### src/rtl/alu_pkg.sv
// Shared constants for the bit-serial ALU sequencer: operation code width,
// FSM state encoding and the named operation codes used by requesters.
package alu_pkg;

  localparam int OPER_W = 3;

  localparam logic [1:0] ST_IDLE  = 2'd0;
  localparam logic [1:0] ST_SHIFT = 2'd1;
  localparam logic [1:0] ST_DONE  = 2'd2;

  localparam logic [OPER_W-1:0] OPER_ADD = 3'b000;
  localparam logic [OPER_W-1:0] OPER_AND = 3'b001;
  localparam logic [OPER_W-1:0] OPER_OR  = 3'b010;
  localparam logic [OPER_W-1:0] OPER_XOR = 3'b011;

endpackage

### src/rtl/alu_bit_sr.sv
// Parallel-load, shift-right register with serial input at the MSB and the
// LSB presented as serial output. Load has priority over shift.
module alu_bit_sr #(
  parameter int WIDTH = 8
) (
  input  logic             clk,
  input  logic             rst,
  input  logic             i_load,
  input  logic [WIDTH-1:0] i_load_data,
  input  logic             i_shift,
  input  logic             i_sin,
  output logic [WIDTH-1:0] o_q,
  output logic             o_sout
);

  logic [WIDTH-1:0] r_q;

  always_ff @(posedge clk or posedge rst) begin
    if (rst) begin
      r_q <= '0;
    end else if (i_load) begin
      r_q <= i_load_data;
    end else if (i_shift) begin
      r_q <= {i_sin, r_q[WIDTH-1:1]};
    end
  end

  assign o_q    = r_q;
  assign o_sout = r_q[0];

endmodule

### src/rtl/alu_serial_seq.sv
// Bit-serial sequencer around a 1-bit ALU slice: LSB-first operand feed,
// carry fed back, sum bits assembled into a parallel result.
// Optional macro ALU_SEQ_ZERO_FLAG_EN adds a registered 'zero' output.
module alu_serial_seq
  import alu_pkg::*;
#(
  parameter int WIDTH  = 8,
  parameter int OPER_W = alu_pkg::OPER_W
) (
  input  logic              clk,
  input  logic              rst,
  input  logic              start,
  input  logic [OPER_W-1:0] oper,
  input  logic [WIDTH-1:0]  a,
  input  logic [WIDTH-1:0]  b,
  input  logic              c_in,
  output logic              busy,
  output logic              done,
  output logic [WIDTH-1:0]  result,
  output logic              c_out,
  output logic [OPER_W-1:0] alu_oper,
  output logic              alu_a,
  output logic              alu_b,
  output logic              alu_c_in,
  output logic [1:0]        dbg_state,
`ifdef ALU_SEQ_ZERO_FLAG_EN
  output logic              zero,
`endif
  input  logic              alu_sum,
  input  logic              alu_c_out
);

  localparam int CNT_W = $clog2(WIDTH);
  localparam logic [CNT_W-1:0] CNT_LAST = CNT_W'(WIDTH - 1);

  // Handshake: start is only looked at in IDLE; a request seen there is
  // accepted on that edge, anything presented while busy is dropped.
  logic [1:0]        r_state;
  logic [CNT_W-1:0]  r_cnt;
  logic [OPER_W-1:0] r_oper;
  logic              r_cin;
  logic              r_carry;
  logic              r_c_out;

  logic              w_accept;
  logic              w_shift;
  logic              w_last;
  logic [WIDTH-1:0]  w_a_q;
  logic [WIDTH-1:0]  w_b_q;
  logic [WIDTH-1:0]  w_res_q;
  logic              w_a_sout;
  logic              w_b_sout;
  logic              w_res_sout;
  logic              w_unused_taps;

  assign w_accept = (r_state == ST_IDLE) && start;
  assign w_shift  = (r_state == ST_SHIFT);
  assign w_last   = w_shift && (r_cnt == CNT_LAST);

  always_ff @(posedge clk or posedge rst) begin
    if (rst) begin
      r_state <= ST_IDLE;
      r_cnt   <= '0;
      r_oper  <= '0;
      r_cin   <= 1'b0;
      r_carry <= 1'b0;
      r_c_out <= 1'b0;
    end else begin
      case (r_state)
        ST_IDLE: begin
          if (start) begin
            r_state <= ST_SHIFT;
            r_cnt   <= '0;
            r_oper  <= oper;
            r_cin   <= c_in;
          end
        end
        ST_SHIFT: begin
          r_carry <= alu_c_out;
          r_cnt   <= r_cnt + 1'b1;
          if (w_last) begin
            r_state <= ST_DONE;
            r_c_out <= alu_c_out;
          end
        end
        default: begin
          r_state <= ST_IDLE;
        end
      endcase
    end
  end

  alu_bit_sr #(.WIDTH(WIDTH)) u_a_sr (
    .clk         (clk),
    .rst         (rst),
    .i_load      (w_accept),
    .i_load_data (a),
    .i_shift     (w_shift),
    .i_sin       (1'b0),
    .o_q         (w_a_q),
    .o_sout      (w_a_sout)
  );

  alu_bit_sr #(.WIDTH(WIDTH)) u_b_sr (
    .clk         (clk),
    .rst         (rst),
    .i_load      (w_accept),
    .i_load_data (b),
    .i_shift     (w_shift),
    .i_sin       (1'b0),
    .o_q         (w_b_q),
    .o_sout      (w_b_sout)
  );

  // Result is never loaded; after WIDTH shifts every stale bit has been
  // pushed out, so it only changes while SHIFT is running.
  alu_bit_sr #(.WIDTH(WIDTH)) u_res_sr (
    .clk         (clk),
    .rst         (rst),
    .i_load      (1'b0),
    .i_load_data ({WIDTH{1'b0}}),
    .i_shift     (w_shift),
    .i_sin       (alu_sum),
    .o_q         (w_res_q),
    .o_sout      (w_res_sout)
  );

  assign w_unused_taps = ^{w_a_q, w_b_q, w_res_sout};

`ifdef ALU_SEQ_ZERO_FLAG_EN
  logic             r_zero;
  logic [WIDTH-1:0] w_result_next;

  assign w_result_next = {alu_sum, w_res_q[WIDTH-1:1]};

  always_ff @(posedge clk or posedge rst) begin
    if (rst) begin
      r_zero <= 1'b0;
    end else if (w_last) begin
      r_zero <= (w_result_next == '0);
    end
  end

  assign zero = r_zero;
`endif

  // Initial carry applies to bit 0 only; later bits take the fed-back carry.
  assign alu_a     = w_shift & w_a_sout;
  assign alu_b     = w_shift & w_b_sout;
  assign alu_c_in  = w_shift & ((r_cnt == '0) ? r_cin : r_carry);
  assign alu_oper  = r_oper;

  assign busy      = (r_state == ST_SHIFT) || (r_state == ST_DONE);
  assign done      = (r_state == ST_DONE);
  assign result    = w_res_q;
  assign c_out     = r_c_out;
  assign dbg_state = r_state;

endmodule

### config.mk
export PLATFORM = asap7
export DESIGN_NAME = alu_serial_seq
export DESIGN_NICKNAME = d
export VERILOG_FILES = /design/src/rtl/alu_pkg.sv /design/src/rtl/alu_bit_sr.sv /design/src/rtl/alu_serial_seq.sv
export SDC_FILE = /design/constraint.sdc
export NUM_CORES = 1
export LEC_CHECK = 0
export ABC_CLOCK_PERIOD_IN_PS = 370
export BUFFER_PORTS_ARGS = -buffer_cell BUFx2_ASAP7_75t_R
export CAP_MARGIN = 10
export CORE_UTILIZATION = 50
export CORNER = TC
export CTS_BUF_LIST = BUFx8_ASAP7_75t_R
export DETAILED_ROUTE_END_ITERATION = 8
export PLACE_DENSITY_LB_ADDON = 0.15
export REMOVE_ABC_BUFFERS = 1
export SYNTH_ARGS = -nofsm -noshare
export SYNTH_HDL_FRONTEND = slang
export SYNTH_SLANG_ARGS = --single-unit
### constraint.sdc
# times in ps, capacitances in fF
create_clock -name clk -period 370 [get_ports clk]
set_input_delay 55.5 -clock clk [delete_from_list [all_inputs] [get_ports clk]]
set_output_delay 55.5 -clock clk [all_outputs]
set_load 1 [all_outputs]
* Word level (Yosys, flattened, before mapping)
Index checks and enable logic that the tools add are counted.
Word-level totals: register bits after elaboration 35, bits of input ports 25, word-level logic and storage cells 39
Cells by class: bitwise logic cells 3, add/sub/neg operators 1, reduce and logical (&&, ||, !) cells 11, equality and inequality tests 5, muxes and demuxes 10
Operators by type and width (number):
- $mux 8 | 4
- $reduce_and 2->1 | 4
- $pmux 3 s2 | 1
- $mux 2 | 2
- $pmux 2 s2 | 1
- $reduce_bool 2->1 | 2
- $add 3x1->3 const B | 1
- $and 1x1->1 | 3
- $eq 3x3->1 const B | 1
- $logic_not 3->1 | 1
- $mux 3 | 1
- $eq 2x1->1 const B | 1
- $eq 2x2->1 const B | 1
- $logic_and 1x1->1 | 2
- $logic_not 2->1 | 1
- $ne 2x1->1 const B | 1
- $ne 2x2->1 const B | 1
- $logic_or 1x1->1 | 1
- $mux 1 | 1

* Logic depth before layout (Yosys ltp)
Gate-level depths: netlist of run 1.
word-level depth 4, gate-level depth with buffers 5, depth with buffers taken out 4

* Modules after synthesis
Synthesis of run 1 repeated with hierarchy kept, for this count alone.
Unflattened totals: cells, all modules 206, area total of the unflattened synthesis 28.023 µm²
By module, submodules not included:
- alu_bit_sr | times used 3, area each 6.517 µm², cells an instance 48
- alu_serial_seq | times used 1, area each 8.471 µm², cells an instance 62

* Worst setup path after synthesis of run 1
No wires, ideal clock.
kind reg-to-output, start point register r_state[0], in the netlist dbg_state[0], end point output alu_c_in, path slack 145.3 ps, stages on the path, launching flop included 5, data arrival time 169.2 ps, buffers on the path 1, data required time 314.5 ps, cells stage by stage DFFASRHQNx1 INVx3 BUFx6f AND2x4 OA211x2
Between the ends: longest elaborated chain between the ends 2
RTL lines:
- from (decl) | line alu_serial_seq.sv:38 | logic [1:0] r_state;
- from (signal assigned) | line alu_serial_seq.sv:62 | r_state <= ST_IDLE;
- from (signal assigned) | line alu_serial_seq.sv:72 | r_state <= ST_SHIFT;
- from (signal assigned) | line alu_serial_seq.sv:82 | r_state <= ST_DONE;
- $eq 2x1->1 | line alu_serial_seq.sv:57 | assign w_shift = (r_state == ST_SHIFT);
- $and 1x1->1 | line alu_serial_seq.sv:150 | assign alu_c_in = w_shift & ((r_cnt == '0) ? r_cin : r_carry);
- to (decl) | line alu_serial_seq.sv:24 | output logic alu_c_in,
Every way passes these cells.

* Final worst setup path of run 1
start point register r_state[1], in the netlist dbg_state[1], end point output busy
Between the ends: longest elaborated chain between the ends 2, elaborated cells on any way between the ends 3
RTL lines:
- $eq 2x1->1 / $eq 2x2->1 (equally long branches) | line alu_serial_seq.sv:153 | assign busy = (r_state == ST_SHIFT) || (r_state == ST_DONE);
- $logic_or 1x1->1 * | line alu_serial_seq.sv:153
- to (decl) | line alu_serial_seq.sv:17 | output logic busy,
Every way passes the cells marked *; elsewhere a longest branch is shown, timed or not.

==> flow_summary.ini, run 1 <==
[status]
outcome = finished, final reports clean

[synthesis]
netlist_area_um2 = 26.00
ys_warn_count = 1
avgSynthCellArea_um2 = 0.1452
synth_cell_types = 24
ys_seq_area_share_pct = 51.04
syn_inst = 179
synth_seq_cells = 35

[final_layout]
final_cell_mix = 43 x BUFx2, 35 x INVx1, 35 x DFFASRHQNx1, 35 x TIEHIx1, 18 x OA21x2
fin_cells = 307
regArea_um2 = 13.27
antenna_cells = 0
multi_input_area_um2 = 9.783
fin_nets = 279
syn_to_final_growth_pct = 24.68
fillCellCount = 291
drive_gt1_share_pct = 31.37
final_common_cell = BUFx2

[place]
dp_hpwl_um = 333.7
gp_congestion = 0.5091
dpl.cell_count = 299
io_buffers = 43

[route]
drt-total-wl_um = 459
ant_nets = 0
routedWlPerCell_um = 1.495
dr.pass1.iters = 3
vias = 1838
drc = 0
viasPerCell = 5.987
first_iter_violations = 32

[global_routing]
grt_pass1_wl_um = 746
grt_pass1_vias = 1663
grt_remaining_overflow = 0
grt_max_degree = 36
grt_usage_pct = 6.721

[timing]
setup_viol = 0
hold_violations = 0
max_slew_margin_pct = 67.30
period_share_pct = 81.12
setup_tns_ps = 0
period_needed_ps = 300.1
worst_pin_slew_ps = 104.7
slew_violations = 0
fmax_mhz = 3332
rsz0062_at_grt = no
finalClockSkew_ps = 1.868

[clocking]
cts.sinks = 35
clk_path_buf_depth = 2
h-tree-depth = 2
clockRootBuffer = BUFx8
insertion_delay_ps = 47
clk_pin_slew_ps = 14
cts_made_buffers = 5
post_cts_resize_count = 0
cts_tree = done
ctsHoldBuffers = 0
cts_setup_buffers = 0

[worst_setup_path]
crit_type = reg2out
crit_fanout = 12
crit_path_end_kind = primary output
startpoint_type = flip-flop
required_ps = 315
crit_arrival_ps = 245
reg2regPathDepth = 4

[floorplanning]
die-area_um2 = 84.82
start_util_pct = 51.56
die_h_um = 9.210
core_um2 = 50.42
num_rows = 26
fp.dieW_um = 9.210
boundaryPins = 44

[power_and_ir_drop]
combPwrFrac_pct = 45.8
p_clk_share_pct = 17.1
switchingPower_w = 0.0001977
swShare_pct = 33.30
p_int_w = 0.0003960
powerDensity_mw_per_mm2 = 18320
max-vdd-ir-drop_mv = 3.391
pwr-share-seq_pct = 37.1
finalPower_w = 0.0005937
p_leak_nw = 20.78

[worst_hold_path]
holdCritPathClass = in2reg
hold_depth = 2

[run]
drv_cap = 0
[area by class of cell]
type / count / area share (%)
Inverter: 35 / 4.813
Tie cell: 35 / 4.723
Tap cell: 52 / 4.678
Sequential cell: 35 / 40.94
Clock buffer: 7 / 3.779
Multi-Input combinational cell: 95 / 30.18
Clock inverter: 1 / 0.1350
Timing Repair Buffer: 47 / 10.75
[worst max-delay path, stage by stage, from the launching register on]
cell	delay (ps)
DFFASRHQNx1	73
INVx1	45
AND2x2	38
OR2x2	23
BUFx2	19
[path summary, 6_finish.rpt]
| path | from | endpoint | slack, ps |
|---|---|---|---|
| setup / recovery | dbg_state[1]$_DFFE_PP0P_ | busy | 70 |
| hold / removal | b[7] | u_b_sr.o_q[7]$_DFFE_PP0P_ | 32 |
| setup reg to reg | dbg_state[0]$_DFFE_PP0P_ | r_cnt[1]$_DFFE_PP0P_ | 119 |
| hold reg to reg | u_b_sr.o_q[5]$_DFFE_PP0P_ | u_b_sr.o_q[5]$_DFFE_PP0P_ | 56 |
| max in group asynchronous | rst | alu_oper[1]$_DFFE_PP0P_ | 296 |
| min in group asynchronous | rst | u_b_sr.o_q[0]$_DFFE_PP0P_ | 46 |
[metrics by stage]
stage	hold WS (ps)	setup WS, ps	util [%]	area, µm²
floorplan	54.24	13.52	-	26.14
global placement	56.33	121.3	61.77	31.14
detailed placement	56.23	117.2	61.77	31.14
CTS	31.64	68.76	64.29	32.41
global route	30.45	63.46	64.29	32.41
finish	32.20	69.87	64.29	32.41
[Yosys cell counts]
cell	n	area share (%)
AND2x2	2	0.67
AND2x4	1	0.56
AND3x1	14	4.7
AO21x1	16	5.4
AO22x1	6	3.0
AO22x2	1	0.56
AO32x1	2	0.90
AOI22x1	11	6.2
BUFx2	6	1.7
BUFx3	2	0.67
BUFx6f	5	2.8
DFFASRHQNx1	35	51
INVx1	34	5.7
INVx3	1	0.28
NAND2x1	5	1.7
NOR2x1	3	1.0
NOR2x2	1	0.56
OA211x2	1	0.45
OA21x2	18	7.1
OAI21x1	1	0.45
OR2x2	1	0.34
OR3x1	11	3.7
OR4x1	1	0.39
TIEHIx1	1	0.17
[state kept, by name (all words and copies together) (netlist names)]
name,cells
alu_oper,3
c_out,1
dbg_state,2
r_carry,1
r_cin,1
r_cnt,3
u_a_sr.o_q,8
u_b_sr.o_q,8
u_res_sr.o_q,8
[routing by layer]
metal,global-route usage [%],part of all wire (%),up-vias,wire length (µm)
M3,12.15,48,119,220
M5,3.378,5.4,0,25
M4,2.140,8.7,28,40
M7,0,0,-,0
M1,-,-,708,-
M2,15.54,38,983,173
M6,0,0,0,0
[cell families after synthesis]
kind of cell | share of synthesized area [%]
AO/OA/AOI/OAI | 24.00
AND/OR/NAND/NOR | 13.63
flip-flops | 51.04
buffers and inverters | 11.16
other | 0.1683
[power groups by stage]
stage | registers [W] | clock network (W) | logic (W)
global placement | 0.000221 | 0 | 0.000271
finish | 0.000220 | 0.000102 | 0.000272
CTS | 0.000220 | 0.000103 | 0.000274
floorplan | 0.000230 | 0 | 0.000202
detailed placement | 0.000223 | 0 | 0.000273
global route | 0.000223 | 0.000106 | 0.000286
Note: power is estimated with default switching activity, not from simulation.
==> run 2: changes to the inputs <==
- ABC_CLOCK_PERIOD_IN_PS: 370 -> 300
- clock period: 370 -> 300 ps (I/O delays scaled with it)
==> run 2 against run 1 <==
Clock skew increased by 0.20 ps. Global-route usage is 0.11 points higher. Flip-flop and latch count is the same. Largest power group unchanged. Worst hold slack got worse by 11 ps. Sequential share of layout area about the same. Routed wire length decreased by 2.6%. Clock power rose by 24%. Final cell count is 0.33% lower. Critical endpoint unchanged. Register-to-register slack got worse by 82 ps. Final area is essentially flat. Sequential power increased by 23%. Critical path type unchanged.
==> flow_summary.ini, run 2 (same netlist as run 1, synthesis figures left out) <==
[place]
io_buffers = 43
dpl.cell_count = 298
gp_congestion = 0.5217
place_ws_ps = 29.17
dp_hpwl_um = 315.4

[timing]
fmax_mhz = 3513
setup_viol = 0
period_needed_ps = 284.7
fin_ws_ps = 15.33
hold_violations = 0
slew_violations = 0
worst_pin_slew_ps = 182.9
setup_tns_ps = 0
finalClockSkew_ps = 2.067
max_slew_margin_pct = 42.83
rsz0062_at_grt = no
period_share_pct = 94.89

[clocking]
cts.sinks = 35
post_cts_resize_count = 0
cts_setup_buffers = 0
insertion_delay_ps = 47
cts_tree = done
clk_pin_slew_ps = 15
clockRootBuffer = BUFx8
clk_path_buf_depth = 2
h-tree-depth = 2
cts_made_buffers = 5
ctsHoldBuffers = 0

[worst_setup_path]
crit_fanout = 12
crit_arrival_ps = 240
cp_slowest_cell = DFFASRHQNx1
path_cells = INVx1 -> AND2x2 -> OR2x2 -> BUFx2
critPathMaxStageDelay_ps = 69
crit_path_end_kind = primary output
crit_type = reg2out
required_ps = 255
startpoint_type = flip-flop
reg2reg_slack_ps = 37

[final_layout]
final_common_cell = BUFx2
fillCellCount = 284
drive_gt1_share_pct = 31.10
final_cell_mix = 43 x BUFx2, 35 x INVx1, 35 x DFFASRHQNx1, 35 x TIEHIx1, 18 x OA21x2
fin_cells = 306
fin_nets = 278
multi_input_area_um2 = 9.783
syn_to_final_growth_pct = 24.57
antenna_cells = 0
fin_util_pct = 64.23
regArea_um2 = 13.27

[route]
dr.pass1.iters = 2
wl_m3_um = 208
wl_m2_um = 175
viasPerCell = 5.944
first_iter_violations = 60
wl_m4_um = 39
ant_nets = 0
drt-total-wl_um = 447
top_layer = M5
routedWlPerCell_um = 1.461
drc = 0
vias = 1819

[floorplanning]
core_um2 = 50.42
die-area_um2 = 84.82
fp.dieW_um = 9.210
boundaryPins = 44
num_rows = 26
die_h_um = 9.210
start_util_pct = 51.56

[power_and_ir_drop]
finalPower_w = 0.0007308
max-vdd-ir-drop_mv = 4.651
powerDensity_mw_per_mm2 = 22570
p_leak_nw = 20.83

[global_routing]
grt_max_degree = 36
grt_pass1_wl_um = 748
grt_pass1_vias = 1737
grt_remaining_overflow = 0
grt_usage_pct = 6.834

[run]
drv_cap = 0

[status]
outcome = finished, final reports clean

[worst_hold_path]
holdCritPathClass = in2reg
## run 2: power by group
part | leakage, nW | internal [W] | switching (W) | total (W)
clock network | 1.70 | 0.0000794 | 0.0000470 | 0.000126
registers | 6.31 | 0.000233 | 0.0000378 | 0.000271
logic | 12.8 | 0.000175 | 0.000158 | 0.000333
## run 2: worst paths after layout
check | cells past startpoint | endpoint | start
worst max-delay path | 4 | busy | dbg_state[1]$_DFFE_PP0P_
worst min-delay path | 2 | u_b_sr.o_q[7]$_DFFE_PP0P_ | b[7]
worst max register to register | 3 | u_a_sr.o_q[7]$_DFFE_PP0P_ | dbg_state[0]$_DFFE_PP0P_
worst min register to register | 1 | u_b_sr.o_q[4]$_DFFE_PP0P_ | u_b_sr.o_q[4]$_DFFE_PP0P_
max in group asynchronous | 3 | alu_oper[1]$_DFFE_PP0P_ | rst
min in group asynchronous | 3 | u_a_sr.o_q[1]$_DFFE_PP0P_ | rst
## run 2: layer usage
layer  global-route usage, %  vias up
M7                         0        -
M6                         0        0
M5                     2.832        0
M4                     3.138       26
M3                     12.62      102
M2                     15.10      985
M1                         -      706
## run 2: final cells by class
cell class	instances	share of cell area, %
clock buffer	7	3.782
clock inverter	1	0.1351
inverter	35	4.818
multi-input combinational	95	30.21
sequential	35	40.97
tap	52	4.683
tie	35	4.728
timing repair buffer	46	10.67
## run 2: metrics by stage
step                      hold slack [ps]  cell area, µm²
after global placement              55.61           31.11
after global routing                20.33           32.38
after detailed placement            56.26           31.11
after CTS                           21.21           32.38
final                               20.80           32.38
after floorplan                     54.24           26.14
## run 2: critical path: cells and delay by family, from the launching register on
kind	cells	cell delay [ps]
DFF	1	69
buffers and inverters	2	62
and+or+nand+nor	2	60
==> run 3: changes to the inputs <==
- CELL_PAD_IN_SITES_DETAIL_PLACEMENT: default -> 1
- CELL_PAD_IN_SITES_GLOBAL_PLACEMENT: default -> 1
- CORE_UTILIZATION: 50 -> 45
- PLACE_DENSITY: default -> 0.88
- PLACE_DENSITY_LB_ADDON: 0.15 -> default
==> run 3 against run 2 <==
Sequential share of layout area down 0.40 points. Non-clock buffer count up 1. Critical path depth unchanged. Final area up 0.99%. Sequential power about the same. Global-route usage up 0.14 points. Register-to-register slack worse by 9 ps.
==> flow_summary.ini, run 3 (same netlist as run 1, synthesis figures left out) <==
[worst_setup_path]
required_ps = 255
reg2regPathDepth = 3
startpoint_type = flip-flop
critical_path.startpoint = dbg_state[1]$_DFFE_PP0P_
worstReg2RegStart = dbg_state[0]$_DFFE_PP0P_
reg2reg_to = u_a_sr.o_q[7]$_DFFE_PP0P_
reg2reg_slack_ps = 28
crit_arrival_ps = 250
crit_path_end_kind = primary output
crit_type = reg2out
crit_fanout = 14

[route]
routedWlPerCell_um = 1.615
ant_nets = 0
dr.pass1.iters = 2
first_iter_violations = 46
viasPerCell = 5.964
drc = 0
drt-total-wl_um = 499
vias = 1843

[global_routing]
grt_remaining_overflow = 0
grt_max_degree = 29
grt_pass1_wl_um = 812
grt_usage_pct = 6.971
grt_pass1_vias = 1834

[timing]
max_slew_margin_pct = 39.86
setup_viol = 0
fmax_mhz = 3387
slew_violations = 0
period_share_pct = 98.42
hold_violations = 0
period_needed_ps = 295.3
setup_tns_ps = 0
timing.hold.ws_ps = 20.51
finalClockSkew_ps = 2.281
worst_pin_slew_ps = 192.5

[place]
dp_hpwl_um = 356.7
io_buffers = 43
gp_congestion = 0.5139
dpl.cell_count = 300

[power_and_ir_drop]
p_clk_share_pct = 17.4
combPwrFrac_pct = 45.8
max-vdd-ir-drop_mv = 4.994
switchingPower_w = 0.0002485
pwr-share-seq_pct = 36.8
p_leak_nw = 21.44
finalPower_w = 0.0007392
p_int_w = 0.0004907
swShare_pct = 33.62
powerDensity_mw_per_mm2 = 22600

[floorplanning]
boundaryPins = 44
start_util_pct = 47.17
fp.dieW_um = 9.600
die-area_um2 = 92.16
die_h_um = 9.600
core_um2 = 55.11
num_rows = 27

[final_layout]
fillCellCount = 421
drive_gt1_share_pct = 31.76
antenna_cells = 0
fin_cells = 309
final_common_cell = BUFx2
multi_input_area_um2 = 9.783
syn_to_final_growth_pct = 25.80
regArea_um2 = 13.27
fin_util_pct = 59.34
final_cell_mix = 43 x BUFx2, 35 x DFFASRHQNx1, 35 x TIEHIx1
fin_nets = 279

[run]
drv_cap = 0

[clocking]
clk_pin_slew_ps = 15
h-tree-depth = 2
clockRootBuffer = BUFx8
cts.sinks = 35
post_cts_resize_count = 0
cts_tree = done
cts_setup_buffers = 0
insertion_delay_ps = 47
ctsHoldBuffers = 0
clk_path_buf_depth = 2
cts_made_buffers = 5

[status]
outcome = finished, final reports clean

[worst_hold_path]
hold_depth = 2
min_to = alu_oper[1]$_DFFE_PP0P_
holdCritPathClass = in2reg
worstHoldStart = oper[1]
[run 3: cell count changes in the layout (fill, tap and decap cells not counted)]
cell and delta:
BUFx10 +1, INVx1 -1, INVx4 +1, BUFx3 -1, BUFx4 +1
[run 3: power by group through the flow]
stage	combinational [W]	clock, W	sequential [W]
CTS	0.000339	0.000130	0.000272
detailed placement	0.000337	0	0.000275
floorplan	0.000250	0	0.000284
global route	0.000356	0.000134	0.000276
global placement	0.000333	0	0.000273
finish	0.000339	0.000129	0.000272
[run 3: routing by layer]
metal | track usage (%) | part of all wire (%) | wire length [µm]
M2 | 14.94 | 37 | 187
M4 | 3.057 | 8.6 | 43
M5 | 2.716 | 5.4 | 27
M3 | 13.58 | 48 | 240
M7 | 0 | 0 | 0
M6 | 0 | 0 | 0
[run 3: worst max path at each step]
| stage | end | slack, ps | cells past startpoint |
|---|---|---|---|
| after floorplan | busy | -46 | 3 |
| after global placement | u_a_sr.o_q[7]$_DFFE_PP0P_ | 31 | 3 |
| after detailed placement | u_a_sr.o_q[7]$_DFFE_PP0P_ | 28 | 3 |
| after CTS | alu_c_in | 4 | 4 |
| after global routing | alu_c_in | -0.6 | 4 |
| final | alu_c_in | 5 | 4 |
[run 3: per-stage QoR]
step | instance area (µm²) | setup slack [ps]
4_1_cts | 32.54 | 4.203
3_5_place_dp | 31.23 | 27.78
5_1_grt | 32.70 | -0.5646
6_report | 32.70 | 4.742
3_3_place_gp | 31.23 | 31.45
2_1_floorplan | 26.14 | -45.98
[run 3: final cells by class]
cell class,count,area share [%]
Sequential cell,35,40.57
Multi-Input combinational cell,95,29.92
Timing Repair Buffer,47,11.23
Tap cell,54,4.815
Inverter,35,4.770
Tie cell,35,4.681
Clock buffer,7,3.745
Clock inverter,1,0.2675
[run 3: worst max-delay path, cell delays in order, from the launching register on]
cell and delay [ps]:
DFFASRHQNx1 71, BUFx10 36, AND2x4 30, OA211x2 40
BUFx2 20
